**config.mk**
```make
export PLATFORM = ihp-sg13g2
export DESIGN_NAME = mem_port_arbiter_flat
export DESIGN_NICKNAME = d
export VERILOG_FILES = /design/src/rtl/mem_port_arbiter_if.sv /design/src/rtl/mem_port_arbiter.sv /design/src/flat_wrapper.sv
export SDC_FILE = /design/constraint.sdc
export NUM_CORES = 1
export LEC_CHECK = 0
export BUFFER_PORTS_ARGS = -buffer_cell sg13g2_buf_4
export CAP_MARGIN = 25
export CORE_ASPECT_RATIO = 1.75
export CORE_MARGIN = 24
export CORE_UTILIZATION = 40
export CTS_CLUSTER_DIAMETER = 120
export CTS_CLUSTER_SIZE = 8
export DETAILED_ROUTE_END_ITERATION = 8
export PLACE_DENSITY = 0.66
export SYNTH_ARGS = -nofsm -noshare
export SYNTH_HDL_FRONTEND = slang
export SYNTH_SLANG_ARGS = --single-unit
```
**constraint.sdc**
```tcl
create_clock -name clk -period 2.25 [get_ports clk]
set_clock_uncertainty 0.15 [all_clocks]
set_input_delay 0 -clock clk [delete_from_list [all_inputs] [get_ports clk]]
set_output_delay 0 -clock clk [all_outputs]
set_load 0.01 [all_outputs]
```
**src/rtl/mem_port_arbiter_if.sv**
```systemverilog
// Request/response bundle between the fetch and execute requesters, the shared
// memory port and the arbiter's status outputs.
interface mem_port_arbiter_if;
  logic        f_readReq;
  logic [7:0]  f_addr;
  logic [15:0] f_data;
  logic        f_valueReady;
  logic        e_readReq;
  logic        e_writeReq;
  logic [7:0]  e_addr;
  logic [15:0] e_wdata;
  logic [15:0] e_rdata;
  logic        e_valueReady;
  logic        e_writeDone;
  logic        m_readReq;
  logic        m_writeReq;
  logic [7:0]  m_addr;
  logic [15:0] m_wdata;
  logic [15:0] m_rdata;
  logic        m_ack;
  logic        powerdown;
  logic        busy;
  logic        timeout_err;
  logic        pd_ack;

  modport slave (
    input  f_readReq, f_addr, e_readReq, e_writeReq, e_addr, e_wdata,
    input  m_rdata, m_ack, powerdown,
    output f_data, f_valueReady, e_rdata, e_valueReady, e_writeDone,
    output m_readReq, m_writeReq, m_addr, m_wdata, busy, timeout_err, pd_ack
  );

  modport master (
    output f_readReq, f_addr, e_readReq, e_writeReq, e_addr, e_wdata,
    output m_rdata, m_ack, powerdown,
    input  f_data, f_valueReady, e_rdata, e_valueReady, e_writeDone,
    input  m_readReq, m_writeReq, m_addr, m_wdata, busy, timeout_err, pd_ack
  );
endinterface

```
**src/rtl/mem_port_arbiter.sv**
```systemverilog
// Arbitrates a single memory port between fetch reads and execute loads/stores,
// with execute-streak fairness, a BUSY-cycle timeout and a one-way powerdown.
module mem_port_arbiter #(
  parameter int MAX_E_STREAK = 2,
  parameter int TIMEOUT      = 15
) (
  input logic               clk,
  input logic               rst,
  mem_port_arbiter_if.slave bus
);
  localparam int SW = (MAX_E_STREAK < 1) ? 1 : $clog2(MAX_E_STREAK + 1);
  localparam int CW = (TIMEOUT < 2) ? 1 : $clog2(TIMEOUT);
  localparam logic [SW-1:0] STREAK_MAX = SW'(MAX_E_STREAK);
  localparam logic [CW-1:0] CNT_LAST   = CW'(TIMEOUT - 1);

  typedef enum logic [1:0] {S_IDLE, S_BUSY, S_RESP, S_OFF} state_t;

  state_t      state_q, state_d;
  logic [SW-1:0] streak_q, streak_d;
  logic [CW-1:0] cnt_q, cnt_d;
  logic        gnt_e_q, gnt_e_d, gnt_wr_q, gnt_wr_d;
  logic        m_read_req_q, m_read_req_d, m_write_req_q, m_write_req_d;
  logic [7:0]  m_addr_q, m_addr_d;
  logic [15:0] m_wdata_q, m_wdata_d, f_data_q, f_data_d, e_rdata_q, e_rdata_d;
  logic        f_value_ready_q, f_value_ready_d, e_value_ready_q, e_value_ready_d;
  logic        e_write_done_q, e_write_done_d, timeout_err_q, timeout_err_d;
  logic        busy_q, busy_d, pd_ack_q, pd_ack_d;
  logic        e_any_s, pick_e_s, pick_wr_s;
  logic [15:0] rsp_data_s;

  // Next-state and next-output computation for the whole arbiter.
  always_comb begin
    state_d         = state_q;
    streak_d        = streak_q;
    cnt_d           = cnt_q;
    gnt_e_d         = gnt_e_q;
    gnt_wr_d        = gnt_wr_q;
    m_read_req_d    = m_read_req_q;
    m_write_req_d   = m_write_req_q;
    m_addr_d        = m_addr_q;
    m_wdata_d       = m_wdata_q;
    f_data_d        = f_data_q;
    e_rdata_d       = e_rdata_q;
    f_value_ready_d = 1'b0;
    e_value_ready_d = 1'b0;
    e_write_done_d  = 1'b0;
    timeout_err_d   = 1'b0;
    busy_d          = busy_q;
    pd_ack_d        = pd_ack_q;
    e_any_s         = bus.e_readReq | bus.e_writeReq;
    pick_e_s        = e_any_s & (~bus.f_readReq | (streak_q != STREAK_MAX));
    pick_wr_s       = pick_e_s & bus.e_writeReq;
    rsp_data_s      = bus.m_ack ? bus.m_rdata : 16'h0000;

    case (state_q)
      S_IDLE: begin
        if (bus.powerdown) begin
          state_d  = S_OFF;
          pd_ack_d = 1'b1;
          busy_d   = 1'b0;
        end else if (bus.f_readReq | e_any_s) begin
          state_d       = S_BUSY;
          busy_d        = 1'b1;
          cnt_d         = {CW{1'b0}};
          gnt_e_d       = pick_e_s;
          gnt_wr_d      = pick_wr_s;
          m_read_req_d  = ~pick_wr_s;
          m_write_req_d = pick_wr_s;
          m_addr_d      = pick_e_s ? bus.e_addr : bus.f_addr;
          m_wdata_d     = pick_wr_s ? bus.e_wdata : 16'h0000;
          // Streak only grows while fetch is actually being held off.
          if (pick_e_s & bus.f_readReq) begin
            streak_d = (streak_q == STREAK_MAX) ? STREAK_MAX : streak_q + SW'(1);
          end else begin
            streak_d = {SW{1'b0}};
          end
        end else begin
          state_d = S_IDLE;
        end
      end
      S_BUSY: begin
        if (bus.m_ack | (cnt_q == CNT_LAST)) begin
          state_d       = S_RESP;
          m_read_req_d  = 1'b0;
          m_write_req_d = 1'b0;
          timeout_err_d = ~bus.m_ack;
          if (gnt_wr_q) begin
            e_write_done_d = 1'b1;
          end else if (gnt_e_q) begin
            e_value_ready_d = 1'b1;
            e_rdata_d       = rsp_data_s;
          end else begin
            f_value_ready_d = 1'b1;
            f_data_d        = rsp_data_s;
          end
        end else begin
          cnt_d = cnt_q + CW'(1);
        end
      end
      S_RESP: begin
        busy_d = 1'b0;
        if (bus.powerdown) begin
          state_d  = S_OFF;
          pd_ack_d = 1'b1;
        end else begin
          state_d = S_IDLE;
        end
      end
      S_OFF: begin
        state_d  = S_OFF;
        pd_ack_d = 1'b1;
        busy_d   = 1'b0;
      end
      default: begin
        state_d       = S_IDLE;
        m_read_req_d  = 1'b0;
        m_write_req_d = 1'b0;
        busy_d        = 1'b0;
        pd_ack_d      = 1'b0;
      end
    endcase
  end

  // State and registered-output flops; reset clears everything immediately.
  always_ff @(posedge clk or negedge rst) begin
    if (!rst) begin
      state_q         <= S_IDLE;
      streak_q        <= {SW{1'b0}};
      cnt_q           <= {CW{1'b0}};
      gnt_e_q         <= 1'b0;
      gnt_wr_q        <= 1'b0;
      m_read_req_q    <= 1'b0;
      m_write_req_q   <= 1'b0;
      m_addr_q        <= 8'h00;
      m_wdata_q       <= 16'h0000;
      f_data_q        <= 16'h0000;
      e_rdata_q       <= 16'h0000;
      f_value_ready_q <= 1'b0;
      e_value_ready_q <= 1'b0;
      e_write_done_q  <= 1'b0;
      timeout_err_q   <= 1'b0;
      busy_q          <= 1'b0;
      pd_ack_q        <= 1'b0;
    end else begin
      state_q         <= state_d;
      streak_q        <= streak_d;
      cnt_q           <= cnt_d;
      gnt_e_q         <= gnt_e_d;
      gnt_wr_q        <= gnt_wr_d;
      m_read_req_q    <= m_read_req_d;
      m_write_req_q   <= m_write_req_d;
      m_addr_q        <= m_addr_d;
      m_wdata_q       <= m_wdata_d;
      f_data_q        <= f_data_d;
      e_rdata_q       <= e_rdata_d;
      f_value_ready_q <= f_value_ready_d;
      e_value_ready_q <= e_value_ready_d;
      e_write_done_q  <= e_write_done_d;
      timeout_err_q   <= timeout_err_d;
      busy_q          <= busy_d;
      pd_ack_q        <= pd_ack_d;
    end
  end

  assign bus.m_readReq    = m_read_req_q;
  assign bus.m_writeReq   = m_write_req_q;
  assign bus.m_addr       = m_addr_q;
  assign bus.m_wdata      = m_wdata_q;
  assign bus.f_data       = f_data_q;
  assign bus.e_rdata      = e_rdata_q;
  assign bus.f_valueReady = f_value_ready_q;
  assign bus.e_valueReady = e_value_ready_q;
  assign bus.e_writeDone  = e_write_done_q;
  assign bus.timeout_err  = timeout_err_q;
  assign bus.busy         = busy_q;
  assign bus.pd_ack       = pd_ack_q;
endmodule

```
**src/flat_wrapper.sv**
```systemverilog
// flat-port wrapper written by rule: the top's interface ports become plain ports
module mem_port_arbiter_flat 
#(
  parameter int MAX_E_STREAK = 2,
  parameter int TIMEOUT      = 15
)
  (clk, rst, bus_f_readReq, bus_f_addr, bus_e_readReq, bus_e_writeReq, bus_e_addr, bus_e_wdata, bus_m_rdata, bus_m_ack, bus_powerdown, bus_f_data, bus_f_valueReady, bus_e_rdata, bus_e_valueReady, bus_e_writeDone, bus_m_readReq, bus_m_writeReq, bus_m_addr, bus_m_wdata, bus_busy, bus_timeout_err, bus_pd_ack);
  mem_port_arbiter_if bus_i ();
  input logic clk;
  input logic rst;
  input wire logic [$bits(bus_i.f_readReq)-1:0] bus_f_readReq;
  input wire logic [$bits(bus_i.f_addr)-1:0] bus_f_addr;
  input wire logic [$bits(bus_i.e_readReq)-1:0] bus_e_readReq;
  input wire logic [$bits(bus_i.e_writeReq)-1:0] bus_e_writeReq;
  input wire logic [$bits(bus_i.e_addr)-1:0] bus_e_addr;
  input wire logic [$bits(bus_i.e_wdata)-1:0] bus_e_wdata;
  input wire logic [$bits(bus_i.m_rdata)-1:0] bus_m_rdata;
  input wire logic [$bits(bus_i.m_ack)-1:0] bus_m_ack;
  input wire logic [$bits(bus_i.powerdown)-1:0] bus_powerdown;
  output wire logic [$bits(bus_i.f_data)-1:0] bus_f_data;
  output wire logic [$bits(bus_i.f_valueReady)-1:0] bus_f_valueReady;
  output wire logic [$bits(bus_i.e_rdata)-1:0] bus_e_rdata;
  output wire logic [$bits(bus_i.e_valueReady)-1:0] bus_e_valueReady;
  output wire logic [$bits(bus_i.e_writeDone)-1:0] bus_e_writeDone;
  output wire logic [$bits(bus_i.m_readReq)-1:0] bus_m_readReq;
  output wire logic [$bits(bus_i.m_writeReq)-1:0] bus_m_writeReq;
  output wire logic [$bits(bus_i.m_addr)-1:0] bus_m_addr;
  output wire logic [$bits(bus_i.m_wdata)-1:0] bus_m_wdata;
  output wire logic [$bits(bus_i.busy)-1:0] bus_busy;
  output wire logic [$bits(bus_i.timeout_err)-1:0] bus_timeout_err;
  output wire logic [$bits(bus_i.pd_ack)-1:0] bus_pd_ack;
  assign bus_i.f_readReq = bus_f_readReq;
  assign bus_i.f_addr = bus_f_addr;
  assign bus_i.e_readReq = bus_e_readReq;
  assign bus_i.e_writeReq = bus_e_writeReq;
  assign bus_i.e_addr = bus_e_addr;
  assign bus_i.e_wdata = bus_e_wdata;
  assign bus_i.m_rdata = bus_m_rdata;
  assign bus_i.m_ack = bus_m_ack;
  assign bus_i.powerdown = bus_powerdown;
  assign bus_f_data = bus_i.f_data;
  assign bus_f_valueReady = bus_i.f_valueReady;
  assign bus_e_rdata = bus_i.e_rdata;
  assign bus_e_valueReady = bus_i.e_valueReady;
  assign bus_e_writeDone = bus_i.e_writeDone;
  assign bus_m_readReq = bus_i.m_readReq;
  assign bus_m_writeReq = bus_i.m_writeReq;
  assign bus_m_addr = bus_i.m_addr;
  assign bus_m_wdata = bus_i.m_wdata;
  assign bus_busy = bus_i.busy;
  assign bus_timeout_err = bus_i.timeout_err;
  assign bus_pd_ack = bus_i.pd_ack;
  mem_port_arbiter #(.MAX_E_STREAK(MAX_E_STREAK), .TIMEOUT(TIMEOUT)) u_core (.clk(clk), .rst(rst), .bus(bus_i));
endmodule
```
== After elaboration in Yosys (flattened, before gate mapping) ==
Cells that the tools add are included.
Word-level totals
  word-level logic and storage cells: 96
  register bits: 74
  bits of input ports: 55
Cells by class
  multiplexer cells: 39
  equality and inequality tests: 12
  reduce and logical (&&, ||, !) cells: 13
  add/sub/neg operators: 2
  bitwise operators: 13
Operators by type and width (number)
  16-bit 2-to-1 mux: 2
  1-bit 2-to-1 mux: 22
  4-bit AND reduction: 4
  4-bit 2-to-1 mux: 3
  2-bit 2-to-1 mux: 5
  8-bit 2-to-1 mux: 1
  1-bit case mux with 2 select lines: 4
  2-bit case mux with 4 select lines: 1
  4-bit case mux with 2 select lines: 1
  2-bit == test, second input constant: 3
  2-bit by 1-bit inequality test with 1-bit output, second input constant: 3
  2-bit inequality test, second input constant: 3
  1-bit NOT: 6
  2-bit nonzero test: 3
  4-bit by 1-bit adder with 4-bit output, second input constant: 1
  4-bit == test, second input constant: 1
  1-bit OR: 4
  2-bit AND reduction: 2
  2-bit OR reduction: 2
  1-bit bitwise AND: 3
  3-bit by 2-bit inequality test with 1-bit output, second input constant: 1
  3-bit AND reduction: 1
  2-bit by 1-bit adder with 2-bit output, second input constant: 1
  2-bit by 1-bit == test with 1-bit output, second input constant: 1
  2-bit logical NOT: 1

== Depth between registers and ports, before layout ==
Gate-level depths: netlist (run 1).
  word-level depth: 8
  mapped depth: 6
  depth with buffers taken out: 4

== Worst setup path after synthesis (run 1) ==
No wires, ideal clock.
  kind: flip-flop to flip-flop
  start point: reg u_core.state_q[0]
  end point: reg u_core.e_rdata_q[12], in the netlist u_core.bus.e_rdata[12]
  required time: 1.978 ns
  slack: 1.181 ns
  arrival: 0.797 ns
  buffers on the path: 2
  cell stages (with the launch flop): 7
  clock period less this slack: 1.069 ns
  setup time: 0.122 ns
  cells stage by stage: dfrbpq_1 > nor2b_2 > nand3b_1 > buf_4 > buf_8 > o21ai_1 > o21ai_1
On the way
  longest elaborated chain between the ends: 2
Ends and longest elaborated chain
  from (decl): RTL line mem_port_arbiter.sv:18  | state_t state_q, state_d;
  from (signal assigned): RTL line mem_port_arbiter.sv:145  | state_q <= state_d;
  2-bit by 1-bit == test with 1-bit output: RTL line mem_port_arbiter.sv:55  | case (state_q)
  4-bit AND reduction (no line)
  to (signal assigned): RTL line mem_port_arbiter.sv:155  | e_rdata_q <= e_rdata_d;
  to (decl): RTL line mem_port_arbiter.sv:24  | logic [15:0] m_wdata_q, m_wdata_d, f_data_q, f_data_d, e_rdata_q, e_rdata_d;
Every way passes these cells.
A chain may end at the register's enable or synchronous reset.

== Worst setup path in the final report (run 1) ==
  start point: reg u_core.state_q[0]
  end point: reg u_core.m_addr_q[1], in the netlist u_core.bus.m_addr[1]
On the way
  longest elaborated chain between the ends: 2
Ends and longest elaborated chain
  2-bit logical NOT: RTL line mem_port_arbiter.sv:55
  3-bit AND reduction (no line)
  to (signal assigned): RTL line mem_port_arbiter.sv:152  | m_addr_q <= m_addr_d;
  to (decl): RTL line mem_port_arbiter.sv:23  | logic [7:0] m_addr_q, m_addr_d;
Every way passes these cells.

==> results of run 1 <==
## kinds of logic after synthesis
family	count (synthesis)	share of synthesized area (%)
XOR/XNOR	1	0.2490
AND/OR/NAND/NOR	90	12.57
buffers and inverters	50	7.657
flip-flops	74	62.19
AO/OA/AOI/OAI	109	17.33
## worst max path at each step
stage,end,slack [ns]
2_1_floorplan,u_core.bus.e_rdata[12],1.18
3_3_place_gp,u_core.bus.e_rdata[10],0.87
3_5_place_dp,u_core.bus.e_rdata[10],0.80
4_1_cts,u_core.bus.m_addr[1],0.49
5_1_grt,u_core.bus.m_addr[2],0.34
6_report,u_core.bus.m_addr[1],0.47
## per-layer routing
layer   GRT usage (%)  up-vias  wire length (um)
Metal5              0        -                 0
Metal4              0        0               171
Metal3          11.37       50              6724
Metal2          18.26     1385              7746
Metal1              -     1580                 -
## what timing repair did
item                      4_1_cts  5_1_grt
setup buffers                   0        0
hold endpoints to repair       78        0
hold buffers                   66        0
## flip-flops by register name (all words and copies together), names as in the netlist, 2 cells and up
signal	cells
u_core.bus.e_rdata	16
u_core.bus.f_data	16
u_core.bus.m_addr	8
u_core.bus.m_wdata	16
u_core.cnt_q	4
u_core.state_q	2
u_core.streak_q	2
## cell usage in the layout (no fill, tap or decap)
cell type / n
nand2b_1: 6
buf_2: 3
buf_4: 118
buf_1: 33
a22oi_1: 10
or3_1: 1
nor3_1: 4
nor2b_2: 1
dlygate4sd3_1: 66
nand3_1: 4
inv_1: 34
or2_1: 2
nor2b_1: 2
and2_1: 6
xor2_1: 1
nor3_2: 1
nand3b_1: 3
nor2_1: 8
nand2_1: 52
buf_8: 1
dfrbpq_1: 74
buf_16: 16
o21ai_1: 88
a21oi_1: 10
a21o_1: 1
## layout make-up
cell class / count / area share [%]
clock inverters: 6 / 0.3484
multi-input cells: 200 / 18.75
flip-flops and latches: 74 / 38.67
repair buffers: 220 / 32.61
inverters: 28 / 1.626
clock buffers: 17 / 7.993
## metrics by stage
step / hold slack, ns / instance area (um2)
6_report: 0.1152 / 9375
3_5_place_dp: 0.02518 / 7515
5_1_grt: 0.1056 / 9375
3_3_place_gp: 0.01828 / 7515
4_1_cts: 0.09847 / 9375
2_1_floorplan: -0.05299 / 5830
## worst min-delay path, delay by kind of cell
kind / cells / cell delay [ns]
compound gates: 1 / 0.05
buf+inv: 3 / 0.47
## report_power, final
part	internal [mW]	switching [mW]	total [mW]
Sequential	2.42	0.191	2.61
Clock	1.07	0.424	1.49
Combinational	0.693	0.462	1.15
Total	4.18	1.08	5.26
==> qor.yml, run 1 <==
yosys.cell_count.top_type: "o21ai_1"
multi_input_area_um2: 1758
area_delta_synth_final_pct: 60.82
clk_pin_slew_ns: 0.03
place_congestion: 0.5590
max-slew-margin-rel_pct: 86.95
regArea_um2: 3625
fin_crit_ns: 1.779
synth_fp_nets: 379
diodes: 0
synth.cell_area_um2: 5830
yosysSeqAreaShare_pct: 62.19
drv_fanout: 1
synth_top_area_share_pct: 62.19
grt_setup_unrepaired: "no"
cp_slowest_cell: "dlygate4sd3_1"
initial_core_util_pct: 41.25
drv_slew: 0
ys_types: 23
cp-end-kind: "register"
cts_tree: "done"
reg2reg_from: "u_core.state_q[0]"
cts-buffers-inserted: 17
vias: 3015
dp_cells: 456
failed_checks: "max-fanout violations"
drc: 0
clkSinkCount: 74
dp_hpwl_mm: 10.73
synth_top_cell_by_area: "dfrbpq_1"
core_um2: 14130
leakage_nw: 401.5
crit_start: "u_core.state_q[0]"
die_h_um: 207.7
max_freq_mhz: 562.3
yosys_most_used_dff: "dfrbpq_1"
hold_end: "u_core.bus.m_wdata[6]"
crit_cells: 7
regToRegEndpoint: "u_core.bus.m_addr[1]"
crit_arrival_ns: 1.80
post-place-ws_ns: 0.7966
crit_top_cell: "buf_1"
wire_per_inst_um: 26.87
grt_pass1_vias: 3210
worst-path-buf-inv: 3
drt_iter0_drc: 200
powerDensity_nw_per_um2: 560.8
worstPathCellList: "nor3_2 -> nand2b_1 -> buf_1 -> buf_1 -> a21oi_1 -> a22oi_1 -> dlygate4sd3_1"
clk_latency_ns: 0.29
cp_max_fo: 8
rrSetupSlack_ns: 0.47
hp-class: "primary input to register"
vias_per_cell: 5.532
avgSynthCellArea_um2: 17.99
utilization_pct: 66.33
path_delay_family: "buffers and inverters"
clock-root-buffer: "buf_8"
post-route-period-util_pct: 79.05
overflow: 0
grt_pass1_wl_mm: 22.44
netlist_top_cells_count: "o21ai_1, dfrbpq_1, nand2_1"
yosys-top-cells-area: "dfrbpq_1, o21ai_1, nand2_1"
htreeDepth: 4
die_x_um: 139.3
io_buffers: 118
drt-pass1-iter-count: 4
outcome: "finished, violations left"
die_area_um2: 28920
drive_gt1_share_pct: 25.69
grt_max_degree: 17
hold_viol: 0
nets: 596
maxCapViolCount: 0
required_ns: 2.28
antenna_found_initial: 0
fin_cells: 545
fp-row-count: 41
worstHoldStart: "bus_e_wdata[6]"
postSynthCellCount: 324
synth-seq-cells: 74
setup_viol_count_final: 0
ir_drop_mv: 6.713
cts_buffer_depth: 2
ys_warn_count: 1
power.total_mw: 5.257
tightest_slew_ns: 0.3271
io_pins: 119
reg2regPathDepth: 7
crit_path_start_kind: "register"
drt-total-wl_mm: 14.64
grt_use_total_pct: 7.198
postRouteAntennaNets: 0
fin_setup_tns_ns: 0
n_fill_cell: 637
cts.repair.resized: 0
min_path_cells: 4
taps: 0
layout_setup_ws_ns: 0.4715
max_stage_delay_ns: 0.39
crit_type: "register to register"
No activity file was read; power rests on OpenSTA's default activity.
==> run 2: changes to the inputs <==
==> constraint.sdc (replaced) <==
create_clock -name clk -period 1.8 [get_ports clk]
set_clock_uncertainty 0.15 [all_clocks]
set_input_delay 0 -clock clk [delete_from_list [all_inputs] [get_ports clk]]
set_output_delay 0 -clock clk [all_outputs]
set_load 0.01 [all_outputs]
==> run 2 against run 1 <==
  * The flow still finishes with violations (max-fanout violations)
  * Combinational power grew 28%
  * Cell count grew 3.3%
  * Sequential share of layout area shrank 0.93 points
  * Clock power grew 26%
==> qor.yml, run 2 (synthesis results as in run 1) <==
outcome: "finished, violations left"
failed_checks: "max-fanout violations"
p_comb_share_pct: 22.3
cp_max_fo: 8
drt-pass1-iter-count: 4
utilization_pct: 67.97
setup_viol_count_final: 0
max_stage_delay_ns: 0.40
regToRegEndpoint: "u_core.bus.m_wdata[10]"
cts-buffers-inserted: 17
hp-class: "primary input to register"
cp_slowest_cell: "dlygate4sd3_1"
clock-root-buffer: "buf_8"
rrSetupSlack_ns: 0.18
clk_latency_ns: 0.29
antenna_found_initial: 0
tightest_slew_ns: 0.2404
n_fill_cell: 644
leakage_nw: 388.0
powerDensity_nw_per_um2: 688.5
max-slew-margin-rel_pct: 90.41
initial_core_util_pct: 41.25
reg2regPathDepth: 7
path_delay_family: "buffers and inverters"
internal-power_mw: 5.259
drc: 0
io_buffers: 118
place_congestion: 0.5616
ir_drop_mv: 6.777
fin_crit_ns: 1.714
drt-total-wl_mm: 14.94
io_pins: 119
nets: 614
worstPathCellList: "dlygate4sd3_1 -> buf_4 -> or2_1 -> dlygate4sd3_1 -> and2_1 -> buf_2 -> a21oi_1 -> a22oi_1 -> dlygate4sd3_1"
fin_cells: 563
grt_pass1_wl_mm: 22.75
core_um2: 14130
die_x_um: 139.3
p_clk_share_pct: 28.4
fin_setup_tns_ns: 0
overflow: 0
dp_hpwl_mm: 10.94
grt_pass1_vias: 3192
dp_cells: 461
cts_buffer_depth: 2
wire_per_inst_um: 26.53
postRouteAntennaNets: 0
crit_type: "primary input to register"
crit_path_start_kind: "primary input"
drt_iter0_drc: 229
p_sw_share_pct: 20.48
cp-end-kind: "register"
cts_tree: "done"
routed-wl-metal3_mm: 6.592
multi_input_area_um2: 1764
grt_max_degree: 17
drv_fanout: 1
metal4_length_um: 255
reg2reg_from: "u_core.state_q[0]"
drv_slew: 0
p_sw_mw: 1.355
drive_gt1_share_pct: 25.04
hold_end: "u_core.bus.m_wdata[1]"
clkSinkCount: 74
place_area_um2: 7555
area_delta_synth_final_pct: 64.80
worst-path-buf-inv: 5
regArea_um2: 3625
fp-row-count: 41
crit_arrival_ns: 1.74
grt_use_total_pct: 7.272
max_freq_mhz: 583.5
grt_setup_unrepaired: "no"
crit_top_cell: "dlygate4sd3_1"
maxCapViolCount: 0
worstHoldStart: "bus_e_wdata[1]"
pwr-share-seq_pct: 49.3
layout_commonest_cell: "buf_4"
clk_pin_slew_ns: 0.03
die_h_um: 207.7
post-route-period-util_pct: 95.20
power.total_mw: 6.614
vias: 3035
final_cell_mix: "buf_4, o21ai_1, dlygate4sd3_1"
vias_per_cell: 5.391
min_path_cells: 4
taps: 0
htreeDepth: 4
required_ns: 1.82
hold_viol: 0
diodes: 0
die_area_um2: 28920
design_area_um2: 9607
routedLengthmetal2_mm: 8.090
-- run 2: cell count changes in the layout (fill, tap and decap cells not counted) --
cell	change
nand2b_2	+1
buf_1	+8
buf_4	+1
dlygate4sd3_1	+10
buf_2	-1
nand2b_1	-1
-- run 2: worst reg2reg max path, stage by stage, from the launching register on --
cell	delay [ns]
dfrbpq_1	0.23
nor3_2	0.18
nand2b_2	0.12
buf_1	0.14
buf_1	0.16
nand2_1	0.07
o21ai_1	0.06
dlygate4sd3_1	0.39
-- run 2: through the flow --
stage / hold WS, ns / setup slack, ns
after CTS: 0.1004 / 0.03827
after global routing: 0.1205 / 0.02184
after global placement: 0.01862 / 0.3831
after detailed placement: 0.02406 / 0.3551
final: 0.1238 / 0.08631
after floorplan: -0.05299 / 0.7307
-- run 2: power groups by stage --
| stage | Clock (mW) | Combinational, mW | Sequential (mW) |
|---|---|---|---|
| floorplan | 0 | 0.351 | 3.31 |
| global placement | 0 | 1.23 | 3.27 |
| detailed placement | 0 | 1.27 | 3.28 |
| CTS | 1.91 | 1.49 | 3.27 |
| global route | 1.96 | 1.61 | 3.31 |
| finish | 1.88 | 1.47 | 3.26 |
-- run 2: metal layers --
| metal | up-vias | part of all wire (%) | global-route usage, % |
|---|---|---|---|
| Metal1 | 1615 | - | - |
| Metal2 | 1373 | 54 | 18.89 |
| Metal3 | 47 | 44 | 11.13 |
| Metal4 | 0 | 1.7 | 0.03249 |
| Metal5 | - | 0 | 0 |
-- run 2: final cells by class --
type / instances / share of cell area, %
clock inverters: 6 / 0.3399
clock buffers: 17 / 7.800
multi-input cells: 200 / 18.36
flip-flops and latches: 74 / 37.73
repair buffers: 238 / 34.18
inverters: 28 / 1.586
-- run 2: worst max path at each step --
stage,from,to,slack [ns],depth (start not counted)
6_report,bus_e_readReq,u_core.bus.m_addr[2],0.09,9
5_1_grt,bus_e_writeReq,u_core.bus.m_addr[2],0.02,9
4_1_cts,u_core.state_q[0],u_core.bus.m_wdata[0],0.04,7
3_5_place_dp,u_core.state_q[0],u_core.bus.e_rdata[2],0.36,6
3_3_place_gp,u_core.state_q[0],u_core.bus.e_rdata[2],0.38,6
2_1_floorplan,u_core.state_q[0],u_core.bus.e_rdata[12],0.73,6
-- run 2: timing repair --
item | in CTS | in global routing
setup endpoints to repair | 0 | 10
endpoints found under the hold margin | 98 | 0
hold buffers | 76 | 0
gates resized for setup | 0 | 2
setup buffers | 0 | 3
